This design was run with modified .lib files in place of the original ASAP7 PDK's. Gate delays, capacitances and power were changed (see the excerpt below), so these are not the results of the original ASAP7. The PDK's .lef, .gds and wire RC files are unchanged.

**config.mk**
```make
export PLATFORM = asap7
export DESIGN_NAME = bht_port_scheduler
export DESIGN_NICKNAME = d
export VERILOG_FILES = /design/src/rtl/bht_port_scheduler.sv
export SDC_FILE = /design/constraint.sdc
export NUM_CORES = 1
export LEC_CHECK = 0
export BUFFER_PORTS_ARGS = -buffer_cell BUFx4_ASAP7_75t_R
export CORE_UTILIZATION = 40
export CORNER = TC
export CTS_BUF_LIST = BUFx8_ASAP7_75t_R
export DETAILED_ROUTE_END_ITERATION = 16
export SETUP_SLACK_MARGIN = 20.0
export SYNTH_ARGS = -nofsm -noshare
export SYNTH_HDL_FRONTEND = slang
export SYNTH_SLANG_ARGS = --single-unit
export TC_NLDM_LIB_FILES = /design/modified/asap7sc7p5t_AO_RVT_TT_nldm_211120.lib /design/modified/asap7sc7p5t_INVBUF_RVT_TT_nldm_220122.lib /design/modified/asap7sc7p5t_OA_RVT_TT_nldm_211120.lib /design/modified/asap7sc7p5t_SIMPLE_RVT_TT_nldm_211120.lib /design/modified/asap7sc7p5t_SEQ_RVT_TT_nldm_220123.lib
```
**constraint.sdc**
```tcl
# times in ps, capacitances in fF
create_clock -name clk -period 594 [get_ports clk]
set_input_delay 89.1 -clock clk [delete_from_list [all_inputs] [get_ports clk]]
set_output_delay 89.1 -clock clk [all_outputs]
set_load 5 [all_outputs]
```
**src/rtl/bht_port_scheduler.sv**
```systemverilog
// bht_port_scheduler: arbitrates the single BHT RAM port between the init
// sweep, buffered counter updates and fetch-stage lookups. Lookups that hit a
// queued (not yet written) update are answered from the queue.
module bht_port_scheduler #(
  parameter int unsigned       IDX_W    = 13,
  parameter int unsigned       DATA_W   = 2,
  parameter int unsigned       QDEPTH   = 4,
  parameter logic [DATA_W-1:0] INIT_VAL = '0
) (
  input  logic                        clk,
  input  logic                        rst,
  input  logic                        clr_req,
  output logic                        busy,
  input  logic                        lk_valid,
  input  logic [IDX_W-1:0]            lk_idx,
  output logic                        lk_ready,
  output logic                        lk_rvalid,
  output logic [DATA_W-1:0]           lk_data,
  input  logic                        up_valid,
  input  logic [IDX_W-1:0]            up_idx,
  input  logic [DATA_W-1:0]           up_data,
  output logic                        up_ready,
  output logic [$clog2(QDEPTH):0]     q_count,
  output logic                        ram_en,
  output logic                        ram_we,
  output logic [IDX_W-1:0]            ram_addr,
  output logic [DATA_W-1:0]           ram_wdata,
  input  logic [DATA_W-1:0]           ram_rdata
);

  localparam int unsigned QA_W  = $clog2(QDEPTH);
  localparam int unsigned QC_W  = QA_W + 1;
  localparam int unsigned PTR_W = IDX_W + 1;

  typedef enum logic {S_INIT, S_RUN} state_t;

  state_t            r_state;
  logic              r_busy;
  logic [PTR_W-1:0]  r_ptr;
  logic [IDX_W-1:0]  r_q_idx  [QDEPTH];
  logic [DATA_W-1:0] r_q_data [QDEPTH];
  logic [QA_W-1:0]   r_head;
  logic [QA_W-1:0]   r_tail;
  logic [QC_W-1:0]   r_count;
  logic              r_lk_rvalid;
  logic              r_fwd_hit;
  logic [DATA_W-1:0] r_fwd_data;
  logic [DATA_W-1:0] r_lk_data;

  logic              w_run;
  logic              w_full;
  logic              w_lk_accept;
  logic              w_enq;
  logic              w_deq;
  logic [PTR_W-1:0]  w_ptr_nxt;
  logic              w_fwd_hit;
  logic [DATA_W-1:0] w_fwd_data;
  logic [DATA_W-1:0] w_lk_result;

  assign w_run     = (r_state == S_RUN) && !rst;
  assign w_full    = (r_count == QC_W'(QDEPTH));
  assign w_ptr_nxt = r_ptr + PTR_W'(1);

  assign lk_ready  = w_run && !w_full;
  assign up_ready  = w_run && !w_full;
  assign q_count   = r_count;
  assign busy      = r_busy;

  assign w_lk_accept = lk_valid && lk_ready;
  assign w_enq       = up_valid && up_ready && !clr_req;
  // A clearing cycle never drains the queue: its contents are being discarded.
  assign w_deq       = w_run && !clr_req && (r_count != '0) && !w_lk_accept;

  // RAM port mux: sweep, else queue-head write, else lookup read.
  always_comb begin
    ram_en    = 1'b0;
    ram_we    = 1'b0;
    ram_addr  = '0;
    ram_wdata = '0;
    if (!rst) begin
      if (r_state == S_INIT) begin
        ram_en    = 1'b1;
        ram_we    = 1'b1;
        ram_addr  = r_ptr[IDX_W-1:0];
        ram_wdata = INIT_VAL;
      end else if (w_deq) begin
        ram_en    = 1'b1;
        ram_we    = 1'b1;
        ram_addr  = r_q_idx[r_head];
        ram_wdata = r_q_data[r_head];
      end else if (w_lk_accept) begin
        ram_en    = 1'b1;
        ram_addr  = lk_idx;
      end
    end
  end

  // Youngest matching pending update wins: scan oldest to newest, then the same-cycle enqueue.
  always_comb begin
    w_fwd_hit  = 1'b0;
    w_fwd_data = '0;
    for (int unsigned i = 0; i < QDEPTH; i++) begin
      if ((QC_W'(i) < r_count) && (r_q_idx[r_head + QA_W'(i)] == lk_idx)) begin
        w_fwd_hit  = 1'b1;
        w_fwd_data = r_q_data[r_head + QA_W'(i)];
      end
    end
    if (w_enq && (up_idx == lk_idx)) begin
      w_fwd_hit  = 1'b1;
      w_fwd_data = up_data;
    end
  end

  // Sweep / run control, queue pointers and occupancy.
  always_ff @(posedge clk) begin
    if (rst) begin
      r_state <= S_INIT;
      r_busy  <= 1'b1;
      r_ptr   <= '0;
      r_head  <= '0;
      r_tail  <= '0;
      r_count <= '0;
    end else begin
      case (r_state)
        S_INIT: begin
          if (clr_req) begin
            r_ptr <= '0;
          end else if (w_ptr_nxt[IDX_W]) begin
            r_state <= S_RUN;
            r_busy  <= 1'b0;
            r_ptr   <= '0;
          end else begin
            r_ptr <= w_ptr_nxt;
          end
        end
        S_RUN: begin
          if (clr_req) begin
            r_state <= S_INIT;
            r_busy  <= 1'b1;
            r_ptr   <= '0;
            r_head  <= '0;
            r_tail  <= '0;
            r_count <= '0;
          end else begin
            if (w_enq) r_tail <= r_tail + QA_W'(1);
            if (w_deq) r_head <= r_head + QA_W'(1);
            case ({w_enq, w_deq})
              2'b10:   r_count <= r_count + QC_W'(1);
              2'b01:   r_count <= r_count - QC_W'(1);
              default: r_count <= r_count;
            endcase
          end
        end
      endcase
    end
  end

  // Update queue storage.
  always_ff @(posedge clk) begin
    if (w_enq) begin
      r_q_idx[r_tail]  <= up_idx;
      r_q_data[r_tail] <= up_data;
    end
  end

  // Lookup return pipeline; the RAM answers one cycle after the read.
  always_ff @(posedge clk) begin
    if (rst) begin
      r_lk_rvalid <= 1'b0;
      r_fwd_hit   <= 1'b0;
      r_fwd_data  <= '0;
      r_lk_data   <= '0;
    end else begin
      r_lk_rvalid <= w_lk_accept;
      r_fwd_hit   <= w_fwd_hit;
      r_fwd_data  <= w_fwd_data;
      if (r_lk_rvalid) r_lk_data <= w_lk_result;
    end
  end

  assign w_lk_result = r_fwd_hit ? r_fwd_data : ram_rdata;
  assign lk_rvalid   = r_lk_rvalid;
  assign lk_data     = r_lk_rvalid ? w_lk_result : r_lk_data;

endmodule

```
**asap7_excerpts/config.mk**
```make
# Some lines of asap7/config.mk
# The design's config.mk overrides what is set with ?=.
export DONT_USE_CELLS          = *x1p*_ASAP7* *xp*_ASAP7*
export DONT_USE_CELLS          += SDF* ICG*
export MIN_ROUTING_LAYER       ?= M2
export MIN_CLK_ROUTING_LAYER   ?= M4
export MAX_ROUTING_LAYER       ?= M7
```
**asap7_excerpts/tech.lef**
```lef
# Some lines of asap7/lef/asap7_tech_1x_201209.lef
LAYER M2
  TYPE ROUTING ;
  DIRECTION HORIZONTAL ;
  WIDTH 0.018 ;
  PITCH 0.045 0.036 ;
END M2
LAYER M3
  TYPE ROUTING ;
  DIRECTION VERTICAL ;
  PITCH 0.036 ;
  WIDTH 0.018 ;
END M3
LAYER M4
  TYPE ROUTING ;
  DIRECTION HORIZONTAL ;
  PITCH 0.048 ;
  WIDTH 0.024 ;
END M4
LAYER M5
  TYPE ROUTING ;
  DIRECTION VERTICAL ;
  PITCH 0.048 ;
  WIDTH 0.024 ;
END M5
LAYER M6
  TYPE ROUTING ;
  DIRECTION HORIZONTAL ;
  PITCH 0.064 ;
  WIDTH 0.032 ;
END M6
LAYER M7
  TYPE ROUTING ;
  DIRECTION VERTICAL ;
  PITCH 0.064 ;
  WIDTH 0.032 ;
  TYPE ROUTING ;
  DIRECTION VERTICAL ;
END M7
# Some lines of asap7/lef/asap7sc7p5t_28_R_1x_220121a.lef
SITE asap7sc7p5t
  CLASS CORE ;
  SIZE 0.054 BY 0.270 ;
END asap7sc7p5t
```
**asap7_excerpts/setRC.tcl**
```tcl
# Some lines of asap7/setRC.tcl
# Resistance in kohm and capacitance in fF, per um of wire. Final timing uses extracted values instead.
set_layer_rc -layer M2 -resistance 4.62311E-02 -capacitance 1.84542E-01
set_layer_rc -layer M3 -resistance 3.63251E-02 -capacitance 1.53955E-01
set_layer_rc -layer M4 -resistance 2.03083E-02 -capacitance 1.89434E-01
set_layer_rc -layer M5 -resistance 1.93005E-02 -capacitance 1.71593E-01
set_layer_rc -layer M6 -resistance 1.18619E-02 -capacitance 1.76146E-01
set_layer_rc -layer M7 -resistance 1.25311E-02 -capacitance 1.47030E-01
set_wire_rc -signal -resistance 3.23151E-02 -capacitance 1.73323E-01
set_wire_rc -clock -resistance 5.13971E-02 -capacitance 1.44549E-01
```
**asap7_excerpts/modified/cells.lib**
```liberty
/* Modified .lib (not the original ASAP7 values) */
/* An excerpt, not the whole library; the values are the modified ones that the flow read. It holds,
   for a selection of cell families, the type with the most instances after synthesis of run 1. Some
   cells of the worst setup path after synthesis of run 1 are included. Delay tables are given for
   some arcs of that path, cut to the rows and columns near its slews and loads. Where several
   tables fit an arc's edges, the slowest sets its delay; tables that set no delay on this path are
   left out. The other tables are samples, cut to their first index points. Units and nominal
   conditions, the same in each file, are given once. Other cells, attributes and tables are
   omitted. */
/* /design/modified/asap7sc7p5t_AO_RVT_TT_nldm_211120.lib (modified) */
library (asap7sc7p5t_AO_RVT_TT_nldm_211120) {
  delay_model : table_lookup;
  capacitive_load_unit (1,ff);
  leakage_power_unit : "1pW";
  time_unit : "1ps";
  voltage_unit : "1V";
  nom_voltage : 0.7;
  lu_table_template (delay_template_7x7_x1) {
    variable_1 : input_net_transition;
    variable_2 : total_output_net_capacitance;
  }
  power_lut_template (power_template_7x7_x1) {
    variable_1 : input_transition_time;
    variable_2 : total_output_net_capacitance;
  }
  cell (AO21x1_ASAP7_75t_R) {
    area : 0.08748;
    leakage_power () {
      value : 144.386;
    }
    pin (Y) {
      direction : output;
      function : "(A1 * A2) + (B)";
      max_capacitance : 46.08;
      internal_power () {
        related_pin : "B";
        when : "(!A1 * !A2)";
        rise_power (power_template_7x7_x1) {
          index_1 ("5, 10");
          index_2 ("0.72, 1.44");
          values ( \
            "0.153629, 0.159792", \
            "0.147306, 0.15312" \
          );
        }
      }
    }
    pin (A1) {
      direction : input;
      capacitance : 0.461501;
    }
    pin (A2) {
      direction : input;
      capacitance : 0.473117;
    }
    pin (B) {
      direction : input;
      capacitance : 0.473712;
    }
  }
  cell (AO222x2_ASAP7_75t_R) {
    area : 0.17496;
    pin (Y) {
      direction : output;
      function : "(A1 * A2) + (B1 * B2) + (C1 * C2)";
      max_capacitance : 92.16;
      timing () {
        related_pin : "C1";
        timing_sense : positive_unate;
        timing_type : combinational;
        when : "(A1 * !A2 * B1 * !B2 * C2)";
        cell_fall (delay_template_7x7_x1) {
          index_1 ("10, 20");
          index_2 ("1.44, 2.88");
          values ( \
            "44.1624, 48.921", \
            "46.8715, 51.6325" \
          );
        }
      }
    }
    pin (A1) {
      direction : input;
      capacitance : 0.454806;
    }
    pin (A2) {
      direction : input;
      capacitance : 0.427173;
    }
    pin (B1) {
      direction : input;
      capacitance : 0.45185;
    }
    pin (B2) {
      direction : input;
      capacitance : 0.414208;
    }
    pin (C1) {
      direction : input;
      capacitance : 0.48899;
    }
    pin (C2) {
      direction : input;
      capacitance : 0.453003;
    }
  }
}
/* /design/modified/asap7sc7p5t_INVBUF_RVT_TT_nldm_220122.lib (modified) */
library (asap7sc7p5t_INVBUF_RVT_TT_nldm_211120) {
  lu_table_template (delay_template_7x7_x1) {
    variable_1 : input_net_transition;
    variable_2 : total_output_net_capacitance;
  }
  cell (BUFx2_ASAP7_75t_R) {
    area : 0.0729;
    leakage_power () {
      value : 107.777;
    }
    pin (Y) {
      direction : output;
      function : "A";
      max_capacitance : 92.16;
    }
    pin (A) {
      direction : input;
      capacitance : 0.544965;
    }
  }
  cell (BUFx3_ASAP7_75t_R) {
    area : 0.08748;
    pin (Y) {
      direction : output;
      function : "A";
      max_capacitance : 92.16;
      timing () {
        related_pin : "A";
        timing_sense : positive_unate;
        timing_type : combinational;
        cell_rise (delay_template_7x7_x1) {
          index_1 ("5, 10, 20");
          index_2 ("5.76, 11.52");
          values ( \
            "19.5482, 26.5578", \
            "21.1124, 28.1299", \
            "23.9953, 30.9375" \
          );
        }
      }
    }
    pin (A) {
      direction : input;
      capacitance : 0.642182;
    }
  }
  cell (INVx1_ASAP7_75t_R) {
    area : 0.04374;
    leakage_power () {
      value : 55.2515;
    }
    pin (Y) {
      direction : output;
      function : "!A";
      max_capacitance : 46.08;
      timing () {
        related_pin : "A";
        timing_sense : negative_unate;
        timing_type : combinational;
        cell_rise (delay_template_7x7_x1) {
          index_1 ("5, 10");
          index_2 ("2.88, 5.76");
          values ( \
            "18.6906, 32.3707", \
            "20.7755, 34.4856" \
          );
        }
      }
    }
    pin (A) {
      direction : input;
      capacitance : 0.452547;
    }
  }
}
/* /design/modified/asap7sc7p5t_OA_RVT_TT_nldm_211120.lib (modified) */
library (asap7sc7p5t_OA_RVT_TT_nldm_211120) {
  lu_table_template (delay_template_7x7_x1) {
    variable_1 : input_net_transition;
    variable_2 : total_output_net_capacitance;
  }
  cell (OA211x2_ASAP7_75t_R) {
    area : 0.11664;
    pin (Y) {
      direction : output;
      function : "(A1 * B * C) + (A2 * B * C)";
      max_capacitance : 92.16;
      timing () {
        related_pin : "B";
        timing_sense : positive_unate;
        timing_type : combinational;
        when : "(A1 * !A2 * C)";
        cell_rise (delay_template_7x7_x1) {
          index_1 ("20, 40");
          index_2 ("1.44, 2.88");
          values ( \
            "31.4679, 35.7321", \
            "36.3335, 40.5191" \
          );
        }
      }
    }
    pin (A1) {
      direction : input;
      capacitance : 0.375831;
    }
    pin (A2) {
      direction : input;
      capacitance : 0.398019;
    }
    pin (B) {
      direction : input;
      capacitance : 0.303235;
    }
    pin (C) {
      direction : input;
      capacitance : 0.31143;
    }
  }
  cell (OA21x2_ASAP7_75t_R) {
    area : 0.10206;
    leakage_power () {
      value : 183.157;
    }
    pin (Y) {
      direction : output;
      function : "(A1 * B) + (A2 * B)";
      max_capacitance : 92.16;
    }
    pin (A1) {
      direction : input;
      capacitance : 0.427107;
    }
    pin (A2) {
      direction : input;
      capacitance : 0.450366;
    }
    pin (B) {
      direction : input;
      capacitance : 0.440944;
    }
  }
}
/* /design/modified/asap7sc7p5t_SIMPLE_RVT_TT_nldm_211120.lib (modified) */
library (asap7sc7p5t_SIMPLE_RVT_TT_nldm_211120) {
  lu_table_template (delay_template_7x7_x1) {
    variable_1 : input_net_transition;
    variable_2 : total_output_net_capacitance;
  }
  power_lut_template (power_template_7x7_x1) {
    variable_1 : input_transition_time;
    variable_2 : total_output_net_capacitance;
  }
  cell (AND2x2_ASAP7_75t_R) {
    area : 0.08748;
    leakage_power () {
      value : 149.786;
    }
    pin (Y) {
      direction : output;
      function : "(A * B)";
      max_capacitance : 92.16;
      timing () {
        related_pin : "B";
        timing_sense : positive_unate;
        timing_type : combinational;
        cell_rise (delay_template_7x7_x1) {
          index_1 ("20, 40, 80");
          index_2 ("1.44, 2.88, 5.76");
          values ( \
            "27.7036, 31.8192, 39.0517", \
            "33.5634, 37.7797, 45.0954", \
            "41.3141, 45.5762, 52.948" \
          );
        }
        cell_fall (delay_template_7x7_x1) {
          index_1 ("10, 20, 40");
          index_2 ("1.44, 2.88, 5.76, 11.52");
          values ( \
            "23.8026, 27.3809, 33.4702, 44.6362", \
            "28.0284, 31.5835, 37.6895, 48.802", \
            "35.4575, 39.136, 45.2232, 56.4241" \
          );
        }
      }
    }
    pin (A) {
      direction : input;
      capacitance : 0.454326;
    }
    pin (B) {
      direction : input;
      capacitance : 0.494743;
    }
  }
  cell (NAND2x1_ASAP7_75t_R) {
    area : 0.08748;
    leakage_power () {
      value : 114.044;
    }
    pin (Y) {
      direction : output;
      function : "(!A) + (!B)";
      max_capacitance : 46.08;
      timing () {
        related_pin : "A";
        timing_sense : negative_unate;
        timing_type : combinational;
        cell_rise (delay_template_7x7_x1) {
          index_1 ("5, 10, 20");
          index_2 ("0.72, 1.44");
          values ( \
            "8.92431, 11.4735", \
            "10.3995, 13.0324", \
            "13.5456, 16.1289" \
          );
        }
      }
      internal_power () {
        related_pin : "B";
        rise_power (power_template_7x7_x1) {
          index_1 ("5, 10");
          index_2 ("0.72, 1.44");
          values ( \
            "0.238491, 0.247978", \
            "0.229108, 0.236541" \
          );
        }
      }
    }
    pin (A) {
      direction : input;
      capacitance : 0.752539;
    }
    pin (B) {
      direction : input;
      capacitance : 0.752652;
    }
  }
  cell (NOR2x1_ASAP7_75t_R) {
    area : 0.08748;
    leakage_power () {
      value : 61.5471;
    }
    pin (Y) {
      direction : output;
      function : "(!A * !B)";
      max_capacitance : 46.08;
    }
    pin (A) {
      direction : input;
      capacitance : 0.791074;
    }
    pin (B) {
      direction : input;
      capacitance : 0.803572;
    }
  }
  cell (NOR2x2_ASAP7_75t_R) {
    area : 0.1458;
    pin (Y) {
      direction : output;
      function : "(!A * !B)";
      max_capacitance : 92.16;
      timing () {
        related_pin : "B";
        timing_sense : negative_unate;
        timing_type : combinational;
        cell_fall (delay_template_7x7_x1) {
          index_1 ("10, 20, 40");
          index_2 ("1.44, 2.88, 5.76");
          values ( \
            "9.35755, 11.8622, 16.8304", \
            "12.0399, 15.2439, 20.4169", \
            "15.7265, 20.1363, 26.8697" \
          );
        }
      }
    }
    pin (A) {
      direction : input;
      capacitance : 1.52532;
    }
    pin (B) {
      direction : input;
      capacitance : 1.62016;
    }
  }
  cell (OR3x1_ASAP7_75t_R) {
    area : 0.08748;
    leakage_power () {
      value : 91.8714;
    }
    pin (Y) {
      direction : output;
      function : "(A) + (B) + (C)";
      max_capacitance : 46.08;
      timing () {
        related_pin : "A";
        timing_sense : positive_unate;
        timing_type : combinational;
        cell_rise (delay_template_7x7_x1) {
          index_1 ("5, 10, 20");
          index_2 ("0.72, 1.44, 2.88");
          values ( \
            "13.9699, 17.1832, 23.2897", \
            "15.7294, 18.9366, 25.0528", \
            "18.7482, 21.9632, 28.086" \
          );
        }
      }
    }
    pin (A) {
      direction : input;
      capacitance : 0.443632;
    }
    pin (B) {
      direction : input;
      capacitance : 0.414797;
    }
    pin (C) {
      direction : input;
      capacitance : 0.415011;
    }
  }
  cell (XNOR2x2_ASAP7_75t_R) {
    area : 0.16038;
    leakage_power () {
      value : 170.307;
    }
    pin (Y) {
      direction : output;
      function : "(A * B) + (!A * !B)";
      max_capacitance : 92.16;
      timing () {
        related_pin : "A";
        timing_sense : positive_unate;
        timing_type : combinational;
        when : "B";
        cell_rise (delay_template_7x7_x1) {
          index_1 ("5, 10");
          index_2 ("1.44, 2.88, 5.76");
          values ( \
            "20.3331, 23.7646, 29.6576", \
            "21.4052, 24.8363, 30.7304" \
          );
        }
      }
    }
    pin (A) {
      direction : input;
      capacitance : 0.778124;
    }
    pin (B) {
      direction : input;
      capacitance : 0.752278;
    }
  }
}
/* /design/modified/asap7sc7p5t_SEQ_RVT_TT_nldm_220123.lib (modified) */
library (asap7sc7p5t_SEQ_RVT_TT_nldm_220123) {
  lu_table_template (delay_template_7x7) {
    variable_1 : input_net_transition;
    variable_2 : total_output_net_capacitance;
  }
  power_lut_template (passive_power_template_7x1) {
    variable_1 : input_transition_time;
  }
  cell (DFFHQNx1_ASAP7_75t_R) {
    area : 0.2916;
    leakage_power () {
      value : 227.44;
    }
    pin (QN) {
      direction : output;
      function : "IQN";
      max_capacitance : 46.08;
      timing () {
        related_pin : "CLK";
        timing_sense : non_unate;
        timing_type : rising_edge;
        cell_rise (delay_template_7x7) {
          index_1 ("5, 10");
          index_2 ("0.72, 1.44");
          values ( \
            "52.043, 57.4519", \
            "53.9585, 59.3736" \
          );
        }
      }
    }
    pin (CLK) {
      direction : input;
      capacitance : 0.436757;
      internal_power () {
        when : "(!D * !QN)";
        fall_power (passive_power_template_7x1) {
          index_1 ("5, 10, 20");
          values ( \
            "0.946831, 0.941168, 0.931435" \
          );
        }
      }
    }
    pin (D) {
      direction : input;
      capacitance : 0.514116;
    }
    ff (IQN,IQNN) {
      clocked_on : "CLK";
      next_state : "!D";
    }
  }
}
```
# results with the modified .lib
=== Use of the excerpt's cells after synthesis of run 1 ===
{| class="wikitable"
|+ Instances and area
! cell type !! count !! area (µm²)
|-
| NAND2x1 || 112 || 9.798
|-
| AO21x1 || 107 || 9.360
|-
| DFFHQNx1 || 90 || 26.244
|-
| OA21x2 || 90 || 9.185
|-
| AND2x2 || 83 || 7.261
|-
| INVx1 || 65 || 2.843
|-
| BUFx2 || 58 || 4.228
|-
| XNOR2x2 || 52 || 8.340
|-
| NOR2x1 || 51 || 4.461
|-
| OA211x2 || 24 || 2.799
|-
| OR3x1 || 22 || 1.925
|-
| AO222x2 || 11 || 1.925
|-
| BUFx3 || 7 || 0.612
|-
| NOR2x2 || 1 || 0.146
|-
| other types (26) || 154 || 19.362
|-
| total || 927 || 108.490
|}

=== Slew, load and delay along the worst setup path after synthesis of run 1 ===
OpenSTA, ideal clock, no wires.

* Kind: input port to output port
* Arrival at the input port: 89.1 ps

{| class="wikitable"
|+ Arc by arc
! cell type !! arc !! edges !! slew at the input (ps) !! output load (fF) !! arc delay (ps)
|-
| INVx1 || A -> Y || fall -> rise || 0.0 || 3.23 || 18.3
|-
| OA211x2 || B -> Y || rise -> rise || 36.4 || 0.64 || 33.1
|-
| BUFx3 || A -> Y || rise -> rise || 11.9 || 7.95 || 24.3
|-
| AND2x2 || B -> Y || rise -> rise || 24.3 || 2.99 || 33.4
|-
| NOR2x2 || B -> Y || rise -> fall || 21.4 || 4.44 || 18.5
|-
| BUFx2 || A -> Y || fall -> fall || 23.5 || 4.78 || 27.9
|-
| AO222x2 || C1 -> Y || fall -> fall || 18.4 || 0.49 || 43.3
|-
| AND2x2 || B -> Y || fall -> fall || 13.3 || 5.00 || 33.3
|}

* Arrival: 321.2 ps
* Required time: 504.9 ps
* Path slack: 183.7 ps

# results with the modified .lib
==> metrics.md, run 1 <==
| Metric | Value |
|---|---|
| Status | `finished clean` |
| Post-DRT Antenna Nets | `0` |
| VDD IR max | `2.092 mV` |
| Synthesized area per cell | `0.1170 um2` |
| Synth Net Count | `962` |
| Detailed Route Iter0 Violations | `232` |
| Final setup fails | `0` |
| Slowest stage delay, CP | `57 ps` |
| Latest clock arrival within the worst-skew pair | `between 50 and 60 ps` |
| Routed vias | `around 8,200` |
| Largest family of logic cells by synthesized area | `compound AO/OA/AOI/OAI gates` |
| First-pass GRT wire length | `4001 um` |
| Synth unique cells | `40` |
| Fillers | `1,396` |
| Hold Path Class | `in -> reg` |
| DP HPWL | `2003 um` |
| Initial Util | `0.4080` |
| Drt total wl | `2669 um` |
| Drt first pass iters | `4` |
| Register area | `26.27 um2` |
| M4 routed WL | `207 um` |
| Mapped Area | `108.5 um2` |
| Final #Nets | `978` |
| Worst-Margin Slew | `193.6 ps` |
| Critical-path top delay cell | `OA211x2` |
| TritonCTS buffer count | `9` |
| WS Path Type | `reg -> out` |
| Global Route Usage Sum | `0.09287` |
| Worst endpoint required time | `505 ps` |
| DIE AREA | `about 340 um2` |
| Port bufs | `60` |
| Hold Violations, Final | `0` |
| Htree depth | `3` |
| Chip width | `18.47 um` |
| Core area | `265.9 um2` |
| Register area share after synthesis | `0.2419` |
| CP top delay family | `buffers and inverters` |
| M2 wire length | `1165 um` |
| RSZ-0062 raised after global routing | `no` |
| Synth-to-Final Area Change | `7.566%` |
| Clock slew seen by the registers of the worst setup and hold paths | `17 ps` |
| Power consumption | `0.5303 mW` |
| I/O pin count | `between 60 and 70` |
| Share of layout cells above drive strength 1 | `0.4019` |
| Power Dens Cells | `4544 nW/um2` |
| Final Skew | `3.243 ps` |
| TritonCTS clock tree | `done` |
| CP arrival | `roughly 430 ps` |
| Worst-path cell chain | `BUFx3 -> INVx2 -> OA211x2 -> AND2x2 -> NOR2x2 -> INVx1 -> NOR2x1 -> OA21x2 -> BUFx4` |
| Root Buffer | `BUFx8` |
| CTS Hold Buffers Added | `0` |
| Crit path time final | `about 520 ps` |
| Clk sinks | `90` |
| Worst-case headroom to the max-slew limit | `0.3951` |
| Placer Congestion | `between 0.5 and 0.6` |
| Crit. End Element | `output port` |
| Rows | `60` |
| Compound-Gate Fraction of Synth Area | `0.3107` |
| CP Max Fanout | `19` |
| Area taken by multi-input logic gates | `74.02 um2` |
| M3 wire len | `1250 um` |
| Synthesis Warnings | `1` |
| Buffer count from post-CTS setup fixing | `0` |
| Pin count of the biggest net entering global routing | `72` |
| Vias in the first global route | `7,076` |
| Cells after synthesis | `about 900` |
| Max cap viols | `0` |
| Die height | `~18 um` |
| Startpoint types | `register` |
| Total Neg Setup Slack | `0 ps` |
| DRC | `0` |
| Leak Pwr | `124.4 nW` |
| Antenna cells | `0` |
| Final period utilization | `0.8697` |
| Vias per std cell | `7.642` |
| GR Overflow Total | `0` |
| Final Slew Violations | `0` |
| Synthesized-area fraction occupied by adder cells | `0` |
| CTS Buffer Depth | `2` |
| Post-synthesis simple-gate area fraction | `0.2797` |
| #FFs+latches synth | `90` |
| Wirelength per Cell | `2.499 um` |
| CP bufs+invs | `4` |
| Post_cts resized | `0` |
| Xor/xnor share of the synthesized area | `0.09192` |
| Fmax achieved | `between 1.5 and 2 GHz` |
==> synthesized netlist by cell type (all sizes together) <==
master,count,area share
AOI22,1,0.0013
AO222,11,0.018
AND5,2,0.0038
DFFHQN,90,0.24
AO211,4,0.0086
OA22,2,0.0027
OR3,22,0.018
AND2,84,0.068
NOR2,52,0.042
AND4,5,0.0047
AND3,21,0.017
OA211,24,0.026
NAND2,112,0.090
AO32,13,0.014
AOI21,27,0.029
AO221,11,0.015
OR5,6,0.0065
INV,69,0.028
BUF,67,0.047
XOR2,8,0.012
OA21,90,0.085
OAI21,6,0.0065
AO22,2,0.0024
AOI211,3,0.0048
AOI221,5,0.0094
OR2,9,0.0073
OR4,9,0.0085
NOR3,8,0.012
NAND3,1,0.0015
OAI22,2,0.0027
XNOR2,54,0.080
AO21,107,0.086
==> cell usage in the layout (no fill, tap or decap), types with 3 or more instances in the layout <==
master    instances
AND2x2           83
AND3x1           21
AND4x1            5
AO211x2           4
AO21x1          107
AO221x1          11
AO222x2          11
AO32x1           13
AOI211x1          3
AOI21x1          27
AOI221x1          5
BUFx3            10
BUFx4            60
BUFx8             9
DFFHQNx1         88
INVx1            64
INVx2             4
INVx5             3
NAND2x1         112
NOR2x1           51
NOR3x1            8
OA211x2          24
OA21x2           90
OAI21x1           6
OR2x2             9
OR3x1            22
OR4x1             9
OR5x1             6
XNOR2x2          52
XOR2x2            8
==> routing by layer <==
metal / up-vias / global-route usage / part of all wire
M7: - / 0 / 0
M6: 0 / 0 / 0
M5: 0 / 0.01696 / 0.016
M4: 38 / 0.02099 / 0.078
M3: 399 / 0.1768 / 0.47
M2: 4507 / 0.2380 / 0.44
M1: 3218 / - / -
==> kinds of logic after synthesis <==
logic type,count (synthesis)
flip-flops,90
XOR/XNOR,62
AND/OR/NAND/NOR,331
buffers and inverters,136
AO/OA/AOI/OAI,308
==> power breakdown <==
part           internal (mW)  switching (mW)
Sequential             0.298         0.00122
Combinational         0.0338          0.0192
Clock                  0.108          0.0697
==> final cells by class <==
cell class              instances  area share
multi-input cells             701      0.6343
flip-flops and latches         90      0.2251
repair buffers                 72     0.06247
well taps                     120     0.02999
inverters                      69     0.02661
clock buffers                   9     0.01349
clock inverters                 7    0.007996
==> registers in the layout, indices dropped and copies added, names as in the netlist, named ones only <==
register,flops
r_state,1
r_q_data,8
r_q_idx,52
r_tail,2
q_count,3
lk_rvalid,1
r_lk_data,2
busy,1
r_head,2
r_fwd_data,2
r_ptr,13
r_fwd_hit,1
==> worst paths after layout <==
kind         slack, ps                       end                    start  depth (start not counted)
max                 77              ram_addr[10]       r_state$_SDFF_PP0_                          9
min                 61        r_state$_SDFF_PP0_                  clr_req                          2
max reg2reg        103  r_fwd_data[1]$_SDFF_PP0_   r_head[1]$_SDFFE_PP0P_                         10
min reg2reg         69   r_q_idx[2][3]$_DFFE_PP_  r_q_idx[2][3]$_DFFE_PP_                          2
==> worst reg2reg max path: stages (launching register included) <==
cell and delay, ps:
DFFHQNx2 71, BUFx3 45, AND2x2 110, AO21x1 27
XNOR2x2 31, AND3x1 29, OA21x2 24, AND4x1 37
AND5x2 57, AOI221x1 26, AOI221x1 22
==> metrics by stage <==
stage,util,std cells,instance area [um2],setup WS [ps],hold slack (ps)
CTS,0.4388,1068,116.7,77.21,61.11
global placement,0.4294,1052,114.2,114.2,68.64
global route,0.4388,1068,116.7,55.16,62.31
floorplan,-,927,108.5,183.7,66.84
detailed placement,0.4294,1052,114.2,109.9,68.52
finish,0.4388,1068,116.7,77.42,61.23
No activity file was read; power rests on OpenSTA's default activity.
==> run 2: changes to the inputs <==
--- a/config.mk
+++ b/config.mk
@@ -8,8 +8,9 @@
 export BUFFER_PORTS_ARGS = -buffer_cell BUFx4_ASAP7_75t_R
 export CORE_UTILIZATION = 40
 export CORNER = TC
-export CTS_BUF_LIST = BUFx8_ASAP7_75t_R
 export DETAILED_ROUTE_END_ITERATION = 16
+export RECOVER_POWER = 25
+export REMOVE_ABC_BUFFERS = 1
 export SETUP_SLACK_MARGIN = 20.0
 export SYNTH_ARGS = -nofsm -noshare
 export SYNTH_HDL_FRONTEND = slang
# results with the modified .lib
==> metrics.md, run 2 (synthesized netlist as in run 1, its figures left out) <==
| Metric | Value |
|---|---|
| Placer Congestion | `0.5818 (-1.6%)` |
| Post-DRT Antenna Nets | `0 (unchanged)` |
| Worst endpoint required time | `505 ps (about the same)` |
| Latest clock arrival within the worst-skew pair | `60 ps (+9 ps)` |
| Wirelength per Cell | `2.515 um (+0.66%)` |
| Drt total wl | `2689 um (+0.75%)` |
| Fin cells | `1,069 (+0.094%)` |
| Gate power share | `0.114 (+0.014)` |
| CP top delay family | `buffers and inverters` |
| Final Skew | `4.148 ps (+0.9047 ps)` |
| Register area | `26.27 um2 (unchanged)` |
| Busiest grt layer | `M2` |
| Startpoint types | `register` |
| First-pass GRT wire length | `4011 um (+0.25%)` |
| Clock power frac | `0.249 (-0.087)` |
| Die height | `18.47 um (unchanged)` |
| Share of layout cells above drive strength 1 | `0.3983 (-0.003585)` |
| Post-layout util | `0.4343 (-0.004496)` |
| Finished Cell Area | `115.5 um2 (-1.0%)` |
| Worst-Margin Slew | `194.9 ps (+1.302 ps)` |
| Final setup fails | `0 (unchanged)` |
| Power Dens Cells | `4037 nW/um2 (-11%)` |
| Max reg flops | `52 (unchanged)` |
| TritonCTS clock tree | `done` |
| CP arrival | `440 ps (+12 ps)` |
| Top flop regs | `r_q_idx: 52 flops, r_ptr: 13 flops, r_q_data: 8 flops` |
| Root Buffer | `BUFx4` |
| CP bufs+invs | `3 (-1)` |
| I/O pin count | `61 (unchanged)` |
| Min Hold Slack | `50.70 ps (-10.53 ps)` |
| Detailed Route Iter0 Violations | `234 (+0.86%)` |
| Max cap viols | `0 (unchanged)` |
| Switch Pwr | `0.08007 mW (-11%)` |
| Vias per std cell | `7.705 (+0.82%)` |
| Hold Violations, Final | `0 (unchanged)` |
| Drt first pass iters | `4 (unchanged)` |
| Initial Util | `0.4080 (unchanged)` |
| Fillers | `1,436 (+2.9%)` |
| Hold Path Class | `in -> reg` |
| Post_cts resized | `0 (unchanged)` |
| Final setup margin | `65.23 ps (-12.19 ps)` |
| DP Cell Count | `1,053 (+0.095%)` |
| Critical-path top delay cell | `DFFHQNx1` |
| Synth-to-Final Area Change | `6.464%` |
| Leak Pwr | `122.7 nW (-1.4%)` |
| Area taken by multi-input logic gates | `74.02 um2 (unchanged)` |
| VDD IR max | `1.994 mV (-4.7%)` |
| Slowest stage delay, CP | `60 ps (+3 ps)` |
| Fmax achieved | `1.891 GHz (-2.3%)` |
| Worst path most repeated cell | `INVx1` |
| Port bufs | `60 (unchanged)` |
| Sw Share | `0.1717 (+0.001828)` |
| M4 Usage GRT | `0.01939 (-0.001597)` |
| Dpl cell area | `114.2 um2 (about the same)` |
| Pin count of the biggest net entering global routing | `72 (unchanged)` |
| Chip width | `18.47 um (unchanged)` |
| Clk sinks | `90 (unchanged)` |
| Global Route Usage Sum | `0.09374 (+0.0008646)` |
| Worst-path cell chain | `INVx1 -> OA211x2 -> AND2x2 -> NOR2x2 -> INVx1 -> NOR2x1 -> OA21x2 -> BUFx4` |
| Power consumption | `0.4663 mW (-12%)` |
| Buffer count from post-CTS setup fixing | `0 (unchanged)` |
| DIE AREA | `341.1 um2 (unchanged)` |
| Clock slew seen by the registers of the worst setup and hold paths | `24 ps (+6 ps)` |
| Vias in the first global route | `7,160 (+1.2%)` |
| GR Util M3 | `0.1891 (+0.01230)` |
| Commonest non-fill, non-tap cell in the layout | `NAND2x1` |
| DRC | `0 (unchanged)` |
| Final #Nets | `979 (+0.10%)` |
| Rows | `60 (unchanged)` |
| Int Pwr | `0.3861 mW (-12%)` |
| Htree depth | `3 (unchanged)` |
| CTS Buffer Depth | `2 (unchanged)` |
| Status | `finished clean` |
| Dpl ws | `101.0 ps (-8.892 ps)` |
| Final Slew Violations | `0 (unchanged)` |
| Flop pwr share | `0.637 (+0.073)` |
| Core area | `265.9 um2 (unchanged)` |
| Top reg by flops | `r_q_idx` |
| Crit path time final | `528.8 ps (+12.19 ps)` |
| Worst-case headroom to the max-slew limit | `0.3910 (-0.004068)` |
| Routed vias | `8,237 (+0.92%)` |
| RSZ-0062 raised after global routing | `no` |
| Commonest non-fill, non-tap cells in the layout | `NAND2x1 (112), AO21x1 (107), OA21x2 (90)` |
| DP HPWL | `1983 um (-1.0%)` |
| Total Neg Setup Slack | `0 ps (unchanged)` |
| CP Max Fanout | `17 (-2)` |
| GRT M2 Usage | `0.2292 (-0.008767)` |
| CTS Hold Buffers Added | `0 (unchanged)` |
| Crit. End Element | `output port` |
| GR Overflow Total | `0 (unchanged)` |
| TritonCTS buffer count | `9 (unchanged)` |
| Final period utilization | `0.8902 (+0.02052)` |
| WS Path Type | `reg -> out` |
| Antenna cells | `0 (unchanged)` |
-- run 2: power groups by stage --
| stage | registers (mW) | clock network [mW] | logic (mW) |
|---|---|---|---|
| 2_1_floorplan | 0.309 | 0 | 0.0312 |
| 3_3_place_gp | 0.310 | 0 | 0.0531 |
| 3_5_place_dp | 0.309 | 0 | 0.0530 |
| 4_1_cts | 0.297 | 0.117 | 0.0531 |
| 5_1_grt | 0.297 | 0.122 | 0.0548 |
| 6_report | 0.297 | 0.116 | 0.0531 |
-- run 2: metal layers --
metal	wire length, um	share of wire	vias to the layer above
M4	189	0.070	43
M6	0	0	0
M5	44	0.016	0
M3	1303	0.48	407
M2	1152	0.43	4566
M7	0	0	-
M1	-	-	3221
-- run 2: final cells by class --
| cell class | instances | share of cell area |
|---|---|---|
| Clock buffer | 9 | 0.007953 |
| Clock inverter | 7 | 0.003787 |
| Inverter | 69 | 0.02676 |
| Multi-Input combinational cell | 701 | 0.6409 |
| Sequential cell | 90 | 0.2275 |
| Tap cell | 120 | 0.03030 |
| Timing Repair Buffer | 73 | 0.06286 |
-- run 2: path summary, 6_finish.rpt --
kind	slack, ps	start	depth (start not counted)	end
worst max-delay path	65	r_state$_SDFF_PP0_	8	ram_addr[9]
worst min-delay path	51	rst	2	r_ptr[3]$_SDFFE_PP0P_
worst max register to register	119	r_head[1]$_SDFFE_PP0P_	10	r_fwd_data[0]$_SDFF_PP0_
worst min register to register	69	r_q_idx[2][5]$_DFFE_PP_	2	r_q_idx[2][5]$_DFFE_PP_
==> run 3: changes to the inputs <==
--- a/config.mk
+++ b/config.mk
@@ -10,8 +10,8 @@
 export CORNER = TC
 export DETAILED_ROUTE_END_ITERATION = 16
 export RECOVER_POWER = 25
-export REMOVE_ABC_BUFFERS = 1
 export SETUP_SLACK_MARGIN = 20.0
+export SLEW_MARGIN = 20
 export SYNTH_ARGS = -nofsm -noshare
 export SYNTH_HDL_FRONTEND = slang
 export SYNTH_SLANG_ARGS = --single-unit
==> constraint.sdc (replaced) <==
# times in ps, capacitances in fF
create_clock -name clk -period 594 [get_ports clk]
set_input_delay 89.1 -clock clk [delete_from_list [all_inputs] [get_ports clk]]
set_output_delay 89.1 -clock clk [all_outputs]
set_load 2 [all_outputs]
# results with the modified .lib
==> metrics.md, run 3 (synthesized netlist as in run 1, its figures left out) <==
| Metric | Value |
|---|---|
| Status | `finished clean` |
| Global Route Usage Sum | `0.09347 (-0.0002691)` |
| Pin count of the biggest net entering global routing | `72 (unchanged)` |
| Worst-Margin Slew | `139.4 ps (-55.48 ps)` |
| VDD IR max | `1.423 mV (-29%)` |
| Top reg by flops | `r_q_idx` |
| Worst-path cell chain | `BUFx2 -> INVx2 -> OA211x2 -> AND2x2 -> NOR2x2 -> INVx1 -> NOR2x1 -> OA21x2 -> BUFx4` |
| RSZ-0062 raised after global routing | `no` |
| Fmax achieved | `1.855 GHz (-1.9%)` |
| Sw Share | `0.1805 (+0.008774)` |
| Max reg flops | `52 (unchanged)` |
| Fillers | `1,408 (-1.9%)` |
| Commonest non-fill, non-tap cells in the layout | `NAND2x1 (112), AO21x1 (107), OA21x2 (90)` |
| Vias per std cell | `7.683 (-0.29%)` |
| DP Cell Count | `1,053 (unchanged)` |
| Max cap viols | `0 (unchanged)` |
| Worst Reg-to-Reg Cells | `10 (unchanged)` |
| DIE AREA | `341.1 um2 (unchanged)` |
| CP arrival | `450 ps (+10 ps)` |
| Switch Pwr | `0.08661 mW (+8.2%)` |
| Clk sinks | `90 (unchanged)` |
| CP bufs+invs | `4 (+1)` |
| Final #Nets | `979 (unchanged)` |
| Gate power share | `0.109 (-0.005)` |
| CTS Hold Buffers Added | `0 (unchanged)` |
| Vias in the first global route | `7,098 (-0.87%)` |
| Detailed Route Iter0 Violations | `174 (-26%)` |
| DRC | `0 (unchanged)` |
| Critical-path top delay cell | `DFFHQNx1` |
| GR Overflow Total | `0 (unchanged)` |
| DP HPWL | `1996 um (+0.65%)` |
| Crit. End Element | `output port` |
| Setup slack, reg-to-reg | `120 ps (about the same)` |
| Wirelength per Cell | `2.498 um (-0.71%)` |
| Drt first pass iters | `4 (unchanged)` |
| Htree depth | `3 (unchanged)` |
| Critical path depth | `9 (+1)` |
| Final period utilization | `0.9074 (+0.01720)` |
| Worst endpoint required time | `505 ps (about the same)` |
| CP Max Fanout | `19 (+2)` |
| Worst Hold End | `r_state$_SDFF_PP0_` |
| Total Neg Setup Slack | `0 ps (unchanged)` |
| Final Skew | `4.478 ps (+0.3303 ps)` |
| Post_cts resized | `0 (unchanged)` |
| CP top delay family | `buffers and inverters` |
| I/O pin count | `61 (unchanged)` |
| Top flop regs | `r_q_idx: 52 flops, r_ptr: 13 flops, r_q_data: 8 flops` |
| Routed vias | `8,213 (-0.29%)` |
| Final setup fails | `0 (unchanged)` |
| Commonest non-fill, non-tap cell in the layout | `NAND2x1` |
| Latest clock arrival within the worst-skew pair | `60 ps (about the same)` |
| Port bufs | `60 (unchanged)` |
| Hold Violations, Final | `0 (unchanged)` |
| Register area | `26.27 um2 (unchanged)` |
| Hold Path Origin | `clr_req` |
| First-pass GRT wire length | `4012 um (about the same)` |
| Worst reg2reg path endpoint | `r_fwd_data[0]$_SDFF_PP0_` |
| Root Buffer | `BUFx4` |
| WS Path Type | `reg -> out` |
| Initial Util | `0.4080 (unchanged)` |
| Crit path time final | `539.0 ps (+10.22 ps)` |
| Startpoint types | `register` |
| CTS Buffer Depth | `2 (unchanged)` |
| Hold Path Class | `in -> reg` |
| Slowest stage delay, CP | `59 ps (-2 ps)` |
| Worst-case headroom to the max-slew limit | `0.5644 (+0.1734)` |
| Fin cells | `1,069 (unchanged)` |
| Core area | `265.9 um2 (unchanged)` |
| Power Dens Cells | `4124 nW/um2 (+2.1%)` |
| Clock power frac | `0.272 (+0.023)` |
| Rows | `60 (unchanged)` |
| Chip width | `18.47 um (unchanged)` |
| Buffer count from post-CTS setup fixing | `0 (unchanged)` |
| Area taken by multi-input logic gates | `74.02 um2 (unchanged)` |
| TritonCTS clock tree | `done` |
| Synth-to-Final Area Change | `7.257%` |
| Flop pwr share | `0.619 (-0.018)` |
| Clock slew seen by the registers of the worst setup and hold paths | `26 ps (+2 ps)` |
| Antenna cells | `0 (unchanged)` |
| Int Pwr | `0.3932 mW (+1.8%)` |
| Post-DRT Antenna Nets | `0 (unchanged)` |
| Hold path cells | `2 (unchanged)` |
| Final Slew Violations | `0 (unchanged)` |
| Placer Congestion | `0.6016 (+3.4%)` |
| Drt total wl | `2670 um (-0.71%)` |
| Share of layout cells above drive strength 1 | `0.4025 (+0.004215)` |
| TritonCTS buffer count | `9 (unchanged)` |
| Leak Pwr | `123.7 nW (+0.85%)` |
| Die height | `18.47 um (unchanged)` |
## run 3: cell count changes in the layout (fill, tap and decap cells not counted), sizes merged
cell / change
CKINVDC: +2
INV: -2
## run 3: area by class of cell
| class | instances | share of cell area |
|---|---|---|
| clock buffer | 9 | 0.007894 |
| clock inverter | 7 | 0.009899 |
| tap | 120 | 0.03007 |
| timing repair buffer | 73 | 0.06353 |
| sequential | 90 | 0.2258 |
| inverter | 69 | 0.02669 |
| multi-input combinational | 701 | 0.6361 |
## run 3: metrics by stage
step | setup slack, ps | total power, mW | hold WS, ps | util | instance area [um2]
after global routing | 28.73 | 0.4889 | 45.06 | 0.4376 | 116.4
after global placement | 116.1 | 0.3620 | 69.06 | 0.4299 | 114.3
after floorplan | 196.6 | 0.3435 | 66.84 | - | 108.5
after detailed placement | 112.1 | 0.3619 | 68.71 | 0.4299 | 114.3
after CTS | 67.06 | 0.4817 | 46.76 | 0.4377 | 116.4
final | 55.01 | 0.4799 | 48.91 | 0.4376 | 116.4
## run 3: layer usage
| metal | GRT usage | vias up | routed length [um] |
|---|---|---|---|
| M1 | - | 3221 | - |
| M2 | 0.2315 | 4574 | 1125 |
| M3 | 0.1856 | 379 | 1285 |
| M4 | 0.02156 | 39 | 215 |
| M5 | 0.01567 | 0 | 43 |
| M6 | 0 | 0 | 0 |
| M7 | 0 | - | 0 |
## run 3: power groups by stage
| stage | Sequential (mW) | Clock [mW] | Combinational, mW |
|---|---|---|---|
| after floorplan | 0.309 | 0 | 0.0342 |
| after global placement | 0.309 | 0 | 0.0525 |
| after detailed placement | 0.309 | 0 | 0.0524 |
| after CTS | 0.297 | 0.132 | 0.0525 |
| after global routing | 0.297 | 0.138 | 0.0542 |
| final | 0.297 | 0.130 | 0.0525 |
## run 3: how the worst max path moves through the flow
stage / from / end
2_1_floorplan: rst / ram_addr[3]
3_3_place_gp: rst / ram_addr[10]
3_5_place_dp: rst / ram_addr[10]
4_1_cts: r_state$_SDFF_PP0_ / ram_addr[10]
5_1_grt: r_state$_SDFF_PP0_ / ram_addr[10]
6_report: r_state$_SDFF_PP0_ / ram_addr[10]
